==> src/rtl/arm_dp_pkg.sv <==
// Shared encodings for the ARM data-processing unit: opcodes, shift types,
// NZCV bit positions and the control-state enum.
package arm_dp_pkg;

    localparam logic [3:0] OP_AND = 4'h0;
    localparam logic [3:0] OP_EOR = 4'h1;
    localparam logic [3:0] OP_SUB = 4'h2;
    localparam logic [3:0] OP_RSB = 4'h3;
    localparam logic [3:0] OP_ADD = 4'h4;
    localparam logic [3:0] OP_ADC = 4'h5;
    localparam logic [3:0] OP_SBC = 4'h6;
    localparam logic [3:0] OP_RSC = 4'h7;
    localparam logic [3:0] OP_TST = 4'h8;
    localparam logic [3:0] OP_TEQ = 4'h9;
    localparam logic [3:0] OP_CMP = 4'hA;
    localparam logic [3:0] OP_CMN = 4'hB;
    localparam logic [3:0] OP_ORR = 4'hC;
    localparam logic [3:0] OP_MOV = 4'hD;
    localparam logic [3:0] OP_BIC = 4'hE;
    localparam logic [3:0] OP_MVN = 4'hF;

    localparam logic [1:0] SH_LSL = 2'd0;
    localparam logic [1:0] SH_LSR = 2'd1;
    localparam logic [1:0] SH_ASR = 2'd2;
    localparam logic [1:0] SH_ROR = 2'd3;

    localparam int FLAG_N = 3;
    localparam int FLAG_Z = 2;
    localparam int FLAG_C = 1;
    localparam int FLAG_V = 0;

    typedef enum logic [1:0] {
        ST_IDLE    = 2'd0,
        ST_MUL_RUN = 2'd1,
        ST_HOLD    = 2'd2
    } dp_state_t;

endpackage

==> src/rtl/dp_barrel_shifter.sv <==
// Combinational operand-2 shifter: LSL/LSR/ASR/ROR with ARM carry-out rules,
// including the amount-0 cases (pass-through with c_in, ROR #0 = RRX).
module dp_barrel_shifter
    import arm_dp_pkg::*;
#(
    parameter int WIDTH = 32,
    parameter int SHW   = $clog2(WIDTH)
) (
    input  logic [WIDTH-1:0] value,
    input  logic [1:0]       sh_type,
    input  logic [SHW-1:0]   amt,
    input  logic             c_in,
    output logic [WIDTH-1:0] shifted,
    output logic             carry
);

    logic [WIDTH:0]        lsl_w;
    logic [WIDTH:0]        lsr_w;
    logic signed [WIDTH:0] asr_in;
    logic signed [WIDTH:0] asr_out;
    logic [WIDTH-1:0]      ror_w;

    // The extra bit on each side catches the last bit shifted out.
    always_comb begin
        lsl_w   = {1'b0, value} << amt;
        lsr_w   = {value, 1'b0} >> amt;
        asr_in  = {value, 1'b0};
        asr_out = asr_in >>> amt;
        ror_w   = (value >> amt) | (value << (WIDTH - int'(amt)));

        shifted = value;
        carry   = c_in;
        if (amt == '0) begin
            if (sh_type == SH_ROR) begin
                shifted = {c_in, value[WIDTH-1:1]};
                carry   = value[0];
            end
        end else begin
            unique case (sh_type)
                SH_LSL: begin
                    shifted = lsl_w[WIDTH-1:0];
                    carry   = lsl_w[WIDTH];
                end
                SH_LSR: begin
                    shifted = lsr_w[WIDTH:1];
                    carry   = lsr_w[0];
                end
                SH_ASR: begin
                    shifted = asr_out[WIDTH:1];
                    carry   = asr_out[0];
                end
                default: begin
                    shifted = ror_w;
                    carry   = ror_w[WIDTH-1];
                end
            endcase
        end
    end

endmodule

==> src/rtl/arm_dp_unit.sv <==
// Registered ARM data-processing unit: operand-2 shifter, 16 DP opcodes,
// NZCV register, valid/ready on both sides and an optional shift-add MUL/MLA.
module arm_dp_unit
    import arm_dp_pkg::*;
#(
    parameter int WIDTH  = 32,
    parameter int MUL_EN = 1,
    parameter int SHW    = $clog2(WIDTH)
) (
    input  logic             clk,
    input  logic             reset,
    input  logic             in_valid,
    output logic             in_ready,
    input  logic [3:0]       opcode,
    input  logic             s_bit,
    input  logic             mul,
    input  logic             acc,
    input  logic [WIDTH-1:0] op_a,
    input  logic [WIDTH-1:0] op_b,
    input  logic [WIDTH-1:0] op_c,
    input  logic [1:0]       shift_type,
    input  logic [SHW-1:0]   shift_amt,
    input  logic             flags_load,
    input  logic [3:0]       flags_in,
    output logic             out_valid,
    input  logic             out_ready,
    output logic [WIDTH-1:0] result,
    output logic             wr_en,
    output logic [3:0]       flags
);

    localparam logic MUL_ON = (MUL_EN != 0);

    function automatic logic add_ovf(input logic signed [WIDTH-1:0] x,
                                     input logic signed [WIDTH-1:0] y,
                                     input logic signed [WIDTH-1:0] s);
        return (x[WIDTH-1] == y[WIDTH-1]) && (s[WIDTH-1] != x[WIDTH-1]);
    endfunction

    function automatic logic [3:0] pack_nzcv(input logic [WIDTH-1:0] res,
                                             input logic c, input logic v);
        return {res[WIDTH-1], (res == '0), c, v};
    endfunction

    dp_state_t        state;
    logic             vld_p1;
    logic [WIDTH-1:0] result_p1;
    logic             wr_en_p1;
    logic [3:0]       flags_q;
    logic [3:0]       flags_nxt;
    logic             mul_s;

    logic             accept;
    logic             mul_eff;
    logic             mul_start;
    logic             mul_run;
    logic             mul_done;
    logic [WIDTH-1:0] mul_prod;
    logic             alu_acc;

    logic [WIDTH-1:0] op2;
    logic             sh_c;
    logic [WIDTH-1:0] add_x;
    logic [WIDTH-1:0] add_y;
    logic             add_ci;
    logic [WIDTH:0]   sum;
    logic             is_arith;
    logic             is_test;
    logic [WIDTH-1:0] logic_res;
    logic [WIDTH-1:0] alu_res;
    logic             alu_c;
    logic             alu_v;
    logic             alu_setf;

    assign in_ready  = (state == ST_IDLE) && (!vld_p1 || out_ready);
    assign accept    = in_valid && in_ready;
    assign mul_eff   = mul && MUL_ON;
    assign mul_start = accept && mul_eff;
    assign alu_acc   = accept && !mul_eff;
    assign mul_run   = (state == ST_MUL_RUN);

    assign out_valid = vld_p1;
    assign result    = result_p1;
    assign wr_en     = wr_en_p1;
    assign flags     = flags_q;

    // ---- stage p0: operand-2 shift and ALU evaluation
    dp_barrel_shifter #(
        .WIDTH (WIDTH),
        .SHW   (SHW)
    ) u_shifter (
        .value   (op_b),
        .sh_type (shift_type),
        .amt     (shift_amt),
        .c_in    (flags_q[FLAG_C]),
        .shifted (op2),
        .carry   (sh_c)
    );

    always_comb begin
        add_x    = op_a;
        add_y    = op2;
        add_ci   = 1'b0;
        is_arith = 1'b1;
        case (opcode)
            OP_SUB, OP_CMP: begin
                add_y  = ~op2;
                add_ci = 1'b1;
            end
            OP_RSB: begin
                add_x  = op2;
                add_y  = ~op_a;
                add_ci = 1'b1;
            end
            OP_ADC: add_ci = flags_q[FLAG_C];
            OP_SBC: begin
                add_y  = ~op2;
                add_ci = flags_q[FLAG_C];
            end
            OP_RSC: begin
                add_x  = op2;
                add_y  = ~op_a;
                add_ci = flags_q[FLAG_C];
            end
            OP_ADD, OP_CMN: add_ci = 1'b0;
            default: is_arith = 1'b0;
        endcase

        case (opcode)
            OP_AND, OP_TST: logic_res = op_a & op2;
            OP_EOR, OP_TEQ: logic_res = op_a ^ op2;
            OP_ORR:         logic_res = op_a | op2;
            OP_MOV:         logic_res = op2;
            OP_BIC:         logic_res = op_a & ~op2;
            OP_MVN:         logic_res = ~op2;
            default:        logic_res = '0;
        endcase

        sum      = {1'b0, add_x} + {1'b0, add_y} + {{WIDTH{1'b0}}, add_ci};
        alu_res  = is_arith ? sum[WIDTH-1:0] : logic_res;
        alu_c    = is_arith ? sum[WIDTH] : sh_c;
        alu_v    = is_arith ? add_ovf(add_x, add_y, sum[WIDTH-1:0]) : flags_q[FLAG_V];
        is_test  = (opcode[3:2] == 2'b10);
        alu_setf = s_bit || is_test;
    end

    // A flag-setting accept beats an MSR load; a finishing MULS then
    // overwrites only N and Z on top of whatever the load wrote.
    always_comb begin
        flags_nxt = flags_q;
        if (flags_load) flags_nxt = flags_in;
        if (alu_acc && alu_setf) flags_nxt = pack_nzcv(alu_res, alu_c, alu_v);
        if (mul_run && mul_done && mul_s) begin
            flags_nxt[FLAG_N] = mul_prod[WIDTH-1];
            flags_nxt[FLAG_Z] = (mul_prod == '0);
        end
    end

    // ---- stage p1: registered result, control state and flags
    always_ff @(posedge clk) begin
        if (reset) begin
            state     <= ST_IDLE;
            vld_p1    <= 1'b0;
            result_p1 <= '0;
            wr_en_p1  <= 1'b0;
            flags_q   <= '0;
            mul_s     <= 1'b0;
        end else begin
            flags_q <= flags_nxt;
            if (vld_p1 && out_ready) vld_p1 <= 1'b0;
            case (state)
                ST_IDLE: begin
                    if (mul_start) begin
                        state <= ST_MUL_RUN;
                        mul_s <= s_bit;
                    end else if (alu_acc) begin
                        vld_p1    <= 1'b1;
                        result_p1 <= alu_res;
                        wr_en_p1  <= !is_test;
                    end
                end
                ST_MUL_RUN: begin
                    if (mul_done) begin
                        if (vld_p1 && !out_ready) begin
                            state <= ST_HOLD;
                        end else begin
                            state     <= ST_IDLE;
                            vld_p1    <= 1'b1;
                            result_p1 <= mul_prod;
                            wr_en_p1  <= 1'b1;
                        end
                    end
                end
                ST_HOLD: begin
                    if (!vld_p1 || out_ready) begin
                        state     <= ST_IDLE;
                        vld_p1    <= 1'b1;
                        result_p1 <= mul_prod;
                        wr_en_p1  <= 1'b1;
                    end
                end
                default: state <= ST_IDLE;
            endcase
        end
    end

    // ---- multiply engine: one multiplier bit per cycle, WIDTH iterations
    generate
        if (MUL_EN != 0) begin : g_mul
            localparam logic [SHW:0] CNT_MAX = (SHW+1)'(WIDTH);

            logic [SHW:0]     cnt;
            logic [WIDTH-1:0] mcand;
            logic [WIDTH-1:0] mplier;
            logic [WIDTH-1:0] accum;

            always_ff @(posedge clk) begin
                if (reset) begin
                    cnt <= '0;
                end else if (mul_start) begin
                    cnt <= '0;
                end else if (mul_run && (cnt != CNT_MAX)) begin
                    cnt <= cnt + 1'b1;
                end
            end

            always_ff @(posedge clk) begin
                if (mul_start) begin
                    mcand  <= op_a;
                    mplier <= op_b;
                    accum  <= acc ? op_c : '0;
                end else if (mul_run && (cnt != CNT_MAX)) begin
                    if (mplier[0]) accum <= accum + mcand;
                    mcand  <= mcand << 1;
                    mplier <= mplier >> 1;
                end
            end

            assign mul_done = (cnt == CNT_MAX);
            assign mul_prod = accum;
        end else begin : g_no_mul
            assign mul_done = 1'b0;
            assign mul_prod = '0;
        end
    endgenerate

endmodule

==> config.mk <==
export PLATFORM = ihp-sg13g2
export DESIGN_NAME = arm_dp_unit
export DESIGN_NICKNAME = d
export VERILOG_FILES = /design/src/rtl/arm_dp_pkg.sv /design/src/rtl/dp_barrel_shifter.sv /design/src/rtl/arm_dp_unit.sv
export SDC_FILE = /design/constraint.sdc
export NUM_CORES = 1
export LEC_CHECK = 0
export ABC_AREA = 1
export BUFFER_PORTS_ARGS = -buffer_cell sg13g2_buf_2
export CORE_MARGIN = 20
export CORE_UTILIZATION = 57
export DETAILED_ROUTE_END_ITERATION = 12
export GPL_TIMING_DRIVEN = 0
export PLACE_DENSITY = 0.83
export SYNTH_ARGS = -nofsm -noshare
export SYNTH_HDL_FRONTEND = slang
export SYNTH_SLANG_ARGS = --single-unit
==> constraint.sdc <==
create_clock -name clk -period 4.5 [get_ports clk]
set_clock_uncertainty 0.2 [all_clocks]
set_input_delay 0.45 -clock clk [delete_from_list [all_inputs] [get_ports clk]]
set_output_delay 0.45 -clock clk [all_outputs]
set_load 0.05 [all_outputs]
==> reports/qor.yml, run 1 <==
synth_comb_area_leader: "simple AND/OR/NAND/NOR gates"
synth.top_cell.area_share_pct: 22.0
dieHeight_um: 276
clock_path_buffers: 3
tns_ns: -3.44
antenna_cells: 0
wl_metal2_mm: 43.0
numPortBuffers: 97
synthDistinctLibCells: 42
grt_pass1_vias: 22089
start_kind: "input pin"
hpwl_mm: 90.5
die_area_mm2: 0.0764
max_cap_violations: 0
synthXorXnorAreaFrac_pct: 1.00
wl_metal4_mm: 19.0
antenna_left: 0
cts_tree: "done"
violations: "max-fanout violations, negative setup slack"
required_ns: 4.54
powerDensity_mw_per_mm2: 172
root_buffer: "buf_8"
layout.area.seq_mm2: 0.00701
grt_pass1_wl_mm: 162
fmax_mhz: 198
synth-seq-area-share_pct: 22.0
antenna_found_initial: 0
finalHoldViolCount: 0
grt_max_degree: 17
avgViaCountPerCell: 6.92
layout_common_cells: "nand2_1, o21ai_1, buf_1"
slowest_delay_ns: 0.18
drc: 0
initialDrtViolationCount: 3032
numCtsBuffers: 49
fin_util_pct: 71.1
netlist_area_mm2: 0.0318
synth_compound_area_share_pct: 28.1
die_x_um: 276
place.gp.congestion: 0.740
path_max_fanout: 8
tapCellCount: 0
grt_use_total_pct: 18.5
slowest_stage: "xor2_1"
synthCells: 3001
worst_pin_slew_ns: 0.462
grt_setup_unrepaired: "yes"
drtPass1Iterations: 6
relSlewSlack_pct: 81.6
irDropWorstVdd_mv: 6.55
finalNetCount: 3753
n_fill_cell: 2760
syn_to_final_growth_pct: 21.6
drive_gt1_share_pct: 12.7
grt_overflow_total: 0
final_common_cell: "nand2_1"
finalWorstSetupSlack_ns: -0.555
slew_violations: 0
status: "finished, violations left"
synth_top_cell_by_area: "dfrbpq_1"
synth_area_leaders: "dfrbpq_1, o21ai_1, nand2_1, a21oi_1, nand3_1"
start_util_pct: 58.5
fin_crit_sh_pct: 112
synthMuxAreaShare_pct: 0.969
critPathArrivalTime_ns: 5.09
crit_path_frequent_cell: "nand2_2"
top_layer: "Metal5"
ys_ff_latch: 143
synth-simple-area-share_pct: 35.0
multi_input_area_mm2: 0.0210
h-tree-depth: 5
insertion_delay_ns: 0.38
drv_fanout: 1
wl_per_cell_um: 31.5
wirelength_mm: 115
end_kind: "register"
synthFlopType: "dfrbpq_1"
wl_metal3_mm: 48.1
yosys_warnings: 1
clkTransAtPathRegs_ns: 0.03
synth_area_per_cell_um2: 10.6
core_mm2: 0.0545
path_class: "input pin to register"
clock-sinks: 143
fin_crit_ns: 5.05
num_rows: 61
hp-class: "input pin to register"
ios: 158
num_vias: 25227
setup_violations: 13
power.leakage_nw: 1230
flip-flops by register name, summed over array words and instances (netlist names):
signal and count:
g_mul.accum 32, g_mul.mcand 32, g_mul.mplier 32, result 32, g_mul.cnt 6, flags 4, state 2, mul_s 1
out_valid 1, wr_en 1
critical path: cells and delay by family:
| family | cells | cell delay (ns) |
|---|---|---|
| and+or+nand+nor | 37 | 3.11 |
| xor gates and xnor gates | 1 | 0.18 |
| AOI/OAI and AO/OA | 5 | 0.53 |
| buffers and inverters | 10 | 0.82 |
synth_stat cells (2+ instances only):
| library cell | instances |
|---|---|
| xnor2_1 | 12 |
| nand2b_2 | 4 |
| a21oi_2 | 10 |
| o21ai_1 | 483 |
| a21o_1 | 30 |
| and3_2 | 2 |
| or2_1 | 8 |
| nor2b_1 | 47 |
| nor3_1 | 26 |
| and2_1 | 24 |
| a22oi_1 | 74 |
| mux2_1 | 17 |
| a221oi_1 | 21 |
| nand2_2 | 67 |
| nor3_2 | 2 |
| a21oi_1 | 322 |
| nor4_1 | 14 |
| buf_4 | 14 |
| nor2_1 | 196 |
| buf_16 | 8 |
| xor2_1 | 10 |
| nand2b_1 | 99 |
| nand2_1 | 602 |
| nand3_1 | 195 |
| and3_1 | 4 |
| nand4_1 | 22 |
| nand3b_1 | 13 |
| inv_8 | 2 |
| dfrbpq_1 | 143 |
| inv_1 | 251 |
| buf_2 | 39 |
| buf_8 | 12 |
| nor2b_2 | 4 |
| nor2_2 | 17 |
| buf_1 | 192 |
| inv_2 | 9 |
per-layer routing:
metal | global-route usage, % | vias to the layer above
Metal5 | 1.62 | -
Metal4 | 3.88 | 368
Metal3 | 29.3 | 2615
Metal2 | 40.5 | 11033
Metal1 | - | 11211
cell type report:
cell class,count,area share [%]
Multi-Input combinational cell,2328,54.3
Timing Repair Buffer,443,10.0
Clock buffer,49,3.89
Clock inverter,15,0.211
Sequential cell,143,18.1
Inverter,264,3.93
Tie cell,143,2.68
Buffer,262,6.85
metrics by stage:
step	hold slack, ns	cells	instance area (um^2)	setup slack [ns]	power, mW
2_1_floorplan	0.0677	3143	32900	0.305	3.96
3_3_place_gp	0.0788	3240	33700	-0.613	4.50
3_5_place_dp	0.0886	3411	35000	-1.81	4.65
4_1_cts	0.0363	3555	37600	-0.271	6.34
5_1_grt	0.0261	3647	38700	-0.762	6.90
6_report	0.0743	3647	38700	-0.555	6.65
timing repair:
action	CTS	global route
gates resized for setup	85	86
pin swaps	34	79
cloned	0	0
hold buffers	0	0
endpoints found under the setup margin	23	22
setup buffers	81	101
power by group:
group / switching, mW / internal (mW)
combinational: 1.74 / 0.993
sequential: 0.171 / 2.14
clock: 0.543 / 1.07
total: 2.45 / 4.20
logic make-up after synthesis:
logic type,after synthesis
flops,143
buf+inv,529
simple gates,1349
compound gates,940
xor+xnor,22
other cells,1
mux,17
final timing paths:
kind,to,slack (ns),depth (start not counted),startpoint
setup / recovery,flags[2],-0.55,53,shift_amt[2]
hold / removal,mul_s,0.07,3,s_bit
hold reg to reg,g_mul.mplier[31],0.10,2,g_mul.mplier[31]
setup reg to reg,g_mul.accum[25],0.04,45,g_mul.mcand[1]
Power figures use the tool's default switching activity.
==> inputs of run 2 (changes only) <==
--- a/config.mk
+++ b/config.mk
@@ -9,9 +9,12 @@
 export BUFFER_PORTS_ARGS = -buffer_cell sg13g2_buf_2
 export CORE_MARGIN = 20
 export CORE_UTILIZATION = 57
+export CTS_CLUSTER_SIZE = 8
 export DETAILED_ROUTE_END_ITERATION = 12
 export GPL_TIMING_DRIVEN = 0
 export PLACE_DENSITY = 0.83
+export REMOVE_ABC_BUFFERS = 1
+export SLEW_MARGIN = 20
 export SYNTH_ARGS = -nofsm -noshare
 export SYNTH_HDL_FRONTEND = slang
 export SYNTH_SLANG_ARGS = --single-unit
==> reports/qor.yml, run 2 (synthesized netlist as in run 1, its figures left out) <==
status: "finished, violations left"
violations: "max-fanout violations, negative setup slack"
rr_worst_depth: 43
ios: 158
slowest_delay_ns: 0.27
grt_pass1_vias: 22379
max_cap_violations: 0
crit_family: "simple AND/OR/NAND/NOR gates"
drv_fanout: 1
die_x_um: 276
wl_metal2_mm: 40.8
numPortBuffers: 157
hpwl_mm: 80.6
root_buffer: "buf_8"
numCtsBuffers: 49
tapCellCount: 0
hold_start: "op_c[0]"
ff2ff_setup_slack_ns: 0.21
h-tree-depth: 5
fin_crit_ns: 5.05
relSlewSlack_pct: 82.2
num_rows: 61
critPathArrivalTime_ns: 5.11
wl_metal4_mm: 20.3
r2r_end: "g_mul.accum[31]"
path_class: "input pin to register"
hp-class: "input pin to register"
place.gp.congestion: 0.653
wl_per_cell_um: 30.2
finalHoldViolCount: 0
num_vias: 25155
fin_area_mm2: 0.0387
hold_slack_ns: 0.0703
cts_hold_buffers: 0
wl_metal3_mm: 44.7
wirelength_mm: 109
grt_setup_unrepaired: "yes"
drc: 0
irDropWorstVdd_mv: 3.46
finalWorstSetupSlack_ns: -0.555
placed_cell_area_mm2: 0.0337
core_mm2: 0.0545
dp_cells: 3314
slowest_stage: "buf_1"
hold_end: "g_mul.accum[0]"
tns_ns: -4.36
fin_cells: 3614
drive_gt1_share_pct: 13.6
worst_pin_slew_ns: 0.447
insertion_delay_ns: 0.39
slew_violations: 0
required_ns: 4.55
dieHeight_um: 276
powerDensity_mw_per_mm2: 169
grt_use_total_pct: 17.6
grt_pass1_wl_mm: 157
end_kind: "register"
power.leakage_nw: 1270
avgViaCountPerCell: 6.96
initialDrtViolationCount: 3094
syn_to_final_growth_pct: 21.5
drtPass1Iterations: 10
setup_violations: 13
path_max_fanout: 8
preCtsSetupSlack_ns: -2.27
antenna_left: 0
grt_max_degree: 17
antenna_found_initial: 0
hold_depth: 3
clock_path_buffers: 3
fin_crit_sh_pct: 112
clkTransAtPathRegs_ns: 0.02
layout_common_cells: "nand2_1, o21ai_1, buf_1"
fmax_mhz: 198
grt_overflow_total: 0
antenna_cells: 0
r2r-start: "g_mul.mcand[0]"
start_util_pct: 58.5
start_kind: "input pin"
cts_tree: "done"
clock-sinks: 143
final_common_cell: "nand2_1"
crit_path_frequent_cell: "nand2_2"
finalNetCount: 3720
cp_num_buf_inv: 10
die_area_mm2: 0.0764
[run 2: cell types whose count changed in the layout (fill, tap and decap cells not counted), sizes merged]
cell	change
buf	-33
[run 2: cell type report]
cell class	count	area, um^2
clock buffers	49	1500
clock inverters	15	81.6
fillers	2607	15800
inverters	264	1560
multi-input cells	2328	21000
flip-flops and latches	143	7010
tie cells	143	1040
repair buffers	672	6470
[run 2: power breakdown]
| part | internal (mW) | switching (mW) |
|---|---|---|
| clock | 1.06 | 0.505 |
| sequential | 2.14 | 0.187 |
| combinational | 0.983 | 1.67 |
[run 2: repair_timing]
| action | 4_1_cts | 5_1_grt |
|---|---|---|
| setup buffers | 163 | 101 |
| pin swaps | 40 | 77 |
| setup endpoints to repair | 31 | 24 |
| resized for setup | 193 | 82 |
[run 2: metal layers]
| metal | vias to the layer above | global-route usage (%) | share of wire, % |
|---|---|---|---|
| Metal1 | 11154 | - | - |
| Metal2 | 10756 | 39.4 | 37 |
| Metal3 | 2842 | 27.1 | 41 |
| Metal4 | 403 | 4.98 | 19 |
| Metal5 | - | 0.848 | 3.1 |
[run 2: stage by stage]
stage	utilization, %	total power [mW]
global placement	58.2	4.39
finish	71.0	6.55
global route	71.0	6.83
detailed placement	61.9	4.54
floorplan	-	3.84
CTS	69.2	6.27
[run 2: tightest hold or removal path: stages]
cell and delay (ns):
buf_2 0.06, nand2_1 0.04, a22oi_1 0.06
[run 2: worst max path at each step]
| stage | startpoint | endpoint | slack [ns] | cells past startpoint |
|---|---|---|---|---|
| floorplan | opcode[1] | flags[2] | -2.25 | 46 |
| global placement | opcode[1] | flags[2] | -4.90 | 36 |
| detailed placement | shift_amt[3] | flags[2] | -2.27 | 59 |
| CTS | shift_amt[1] | flags[2] | -0.28 | 52 |
| global route | shift_amt[1] | flags[2] | -0.75 | 57 |
| finish | shift_amt[4] | flags[2] | -0.55 | 49 |
==> inputs of run 3 (changes only) <==
--- a/config.mk
+++ b/config.mk
@@ -8,11 +8,11 @@
 export ABC_AREA = 1
 export BUFFER_PORTS_ARGS = -buffer_cell sg13g2_buf_2
 export CORE_MARGIN = 20
-export CORE_UTILIZATION = 57
+export CORE_UTILIZATION = 63
 export CTS_CLUSTER_SIZE = 8
 export DETAILED_ROUTE_END_ITERATION = 12
 export GPL_TIMING_DRIVEN = 0
-export PLACE_DENSITY = 0.83
+export PLACE_DENSITY = 0.87
 export REMOVE_ABC_BUFFERS = 1
 export SLEW_MARGIN = 20
 export SYNTH_ARGS = -nofsm -noshare
==> constraint.sdc (replaced) <==
create_clock -name clk -period 5.6 [get_ports clk]
set_clock_uncertainty 0.2 [all_clocks]
set_input_delay 0.56 -clock clk [delete_from_list [all_inputs] [get_ports clk]]
set_output_delay 0.56 -clock clk [all_outputs]
set_load 0.05 [all_outputs]
==> reports/qor.yml, run 3 (synthesized netlist as in run 1, its figures left out) <==
numPortBuffers: 157
hold_slack_ns: 0.102
core_mm2: 0.0493
grt_overflow_total: 0
dp_cells: 3323
clockPowerShare_pct: 25.5
finalHoldViolCount: 0
antenna_cells: 0
tapCellCount: 0
cts_hold_buffers: 0
layout_common_cells: "nand2_1, o21ai_1, a21oi_1"
num_rows: 58
power_switching_mw: 1.82
finalNetCount: 3505
wirelength_mm: 101
clock_path_buffers: 3
fin_cells: 3399
power.share.sequential_pct: 36.9
critPathArrivalTime_ns: 5.61
max_cap_violations: 0
grt_pass1_vias: 21633
numCtsBuffers: 49
start_util_pct: 64.6
ios: 158
fin_crit_ns: 5.57
setup_violations: 0
drive_gt1_share_pct: 11.3
slew_violations: 0
drtPass1Iterations: 8
powerDensity_mw_per_mm2: 141
dieHeight_um: 265
fin_util_pct: 72.6
irDropWorstVdd_mv: 9.77
tns_ns: 0
cp_num_buf_inv: 10
drc: 0
end_kind: "register"
wl_per_cell_um: 29.7
grt_pass1_wl_mm: 150
p_int_mw: 3.23
cts_tree: "done"
avgViaCountPerCell: 6.97
slowest_delay_ns: 0.22
fin_crit_sh_pct: 99.4
antenna_found_initial: 0
insertion_delay_ns: 0.38
swShare_pct: 36.1
grt_use_total_pct: 18.3
grt_max_degree: 17
layout.area.seq_mm2: 0.00701
multi_input_area_mm2: 0.0208
hpwl_mm: 80.4
slowest_stage: "buf_1"
clkTransAtPathRegs_ns: 0.03
required_ns: 5.65
num_vias: 23695
worst_pin_slew_ns: 0.518
status: "finished, violations left"
die_area_mm2: 0.0701
final_common_cell: "nand2_1"
crit_family: "simple AND/OR/NAND/NOR gates"
place.gp.congestion: 0.704
antenna_left: 0
relSlewSlack_pct: 79.4
power.leakage_nw: 1050
syn_to_final_growth_pct: 12.3
initialDrtViolationCount: 3268
path_max_fanout: 8
hp-class: "register to register"
start_kind: "input pin"
fmax_mhz: 180
crit_path_frequent_cell: "nand2_2"
combPwrFrac_pct: 37.5
n_fill_cell: 2489
root_buffer: "buf_8"
die_x_um: 265
path_class: "input pin to register"
violations: "max-fanout violations"
clock-sinks: 143
h-tree-depth: 5
drv_fanout: 1
run 3: final timing paths:
kind | from | end | slack [ns] | cells past startpoint
setup / recovery | shift_amt[2] | flags[2] | 0.03 | 47
setup reg to reg | g_mul.mcand[0] | g_mul.accum[30] | 1.08 | 43
hold reg to reg | result[0] | result[0] | 0.10 | 2
hold / removal | result[0] | result[0] | 0.10 | 2
run 3: layout make-up:
cell class,instances,share of cell area [%]
tie cells,143,2.90
inverters,264,4.27
flip-flops and latches,143,19.6
clock inverters,15,0.228
clock buffers,49,4.21
repair buffers,457,10.6
multi-input cells,2328,58.2
run 3: what timing repair did:
item	CTS	global route
pin swaps	2	11
resized for setup	29	49
setup buffers	6	14
endpoints found under the setup margin	17	12
run 3: worst reg2reg max path, delay by kind of cell (launching register included):
kind	cells	stage delay, ns
AND/OR/NAND/NOR	30	2.69
AO/OA/AOI/OAI	11	1.20
flip-flops	1	0.25
buffers and inverters	2	0.10
run 3: stage by stage:
| step | power, mW | setup WS, ns | area, um^2 |
|---|---|---|---|
| after detailed placement | 3.64 | -1.14 | 33800 |
| after global routing | 5.28 | -0.0612 | 35700 |
| final | 5.05 | 0.0340 | 35700 |
| after floorplan | 3.09 | -1.26 | 30300 |
| after CTS | 4.96 | 0.00177 | 35500 |
| after global placement | 3.52 | -3.87 | 31700 |
run 3: power by group through the flow:
| stage | logic [mW] | clock network, mW | registers, mW |
|---|---|---|---|
| 2_1_floorplan | 1.23 | 0 | 1.86 |
| 5_1_grt | 2.06 | 1.34 | 1.88 |
| 3_3_place_gp | 1.66 | 0 | 1.86 |
| 6_report | 1.90 | 1.29 | 1.87 |
| 3_5_place_dp | 1.77 | 0 | 1.87 |
| 4_1_cts | 1.81 | 1.28 | 1.86 |
run 3: layer usage:
metal | global-route usage, % | wire length (um) | vias up
Metal5 | 0.425 | 2220 | -
Metal4 | 4.09 | 17200 | 262
Metal3 | 29.1 | 43300 | 2514
Metal2 | 41.3 | 38100 | 10200
Metal1 | - | - | 10719
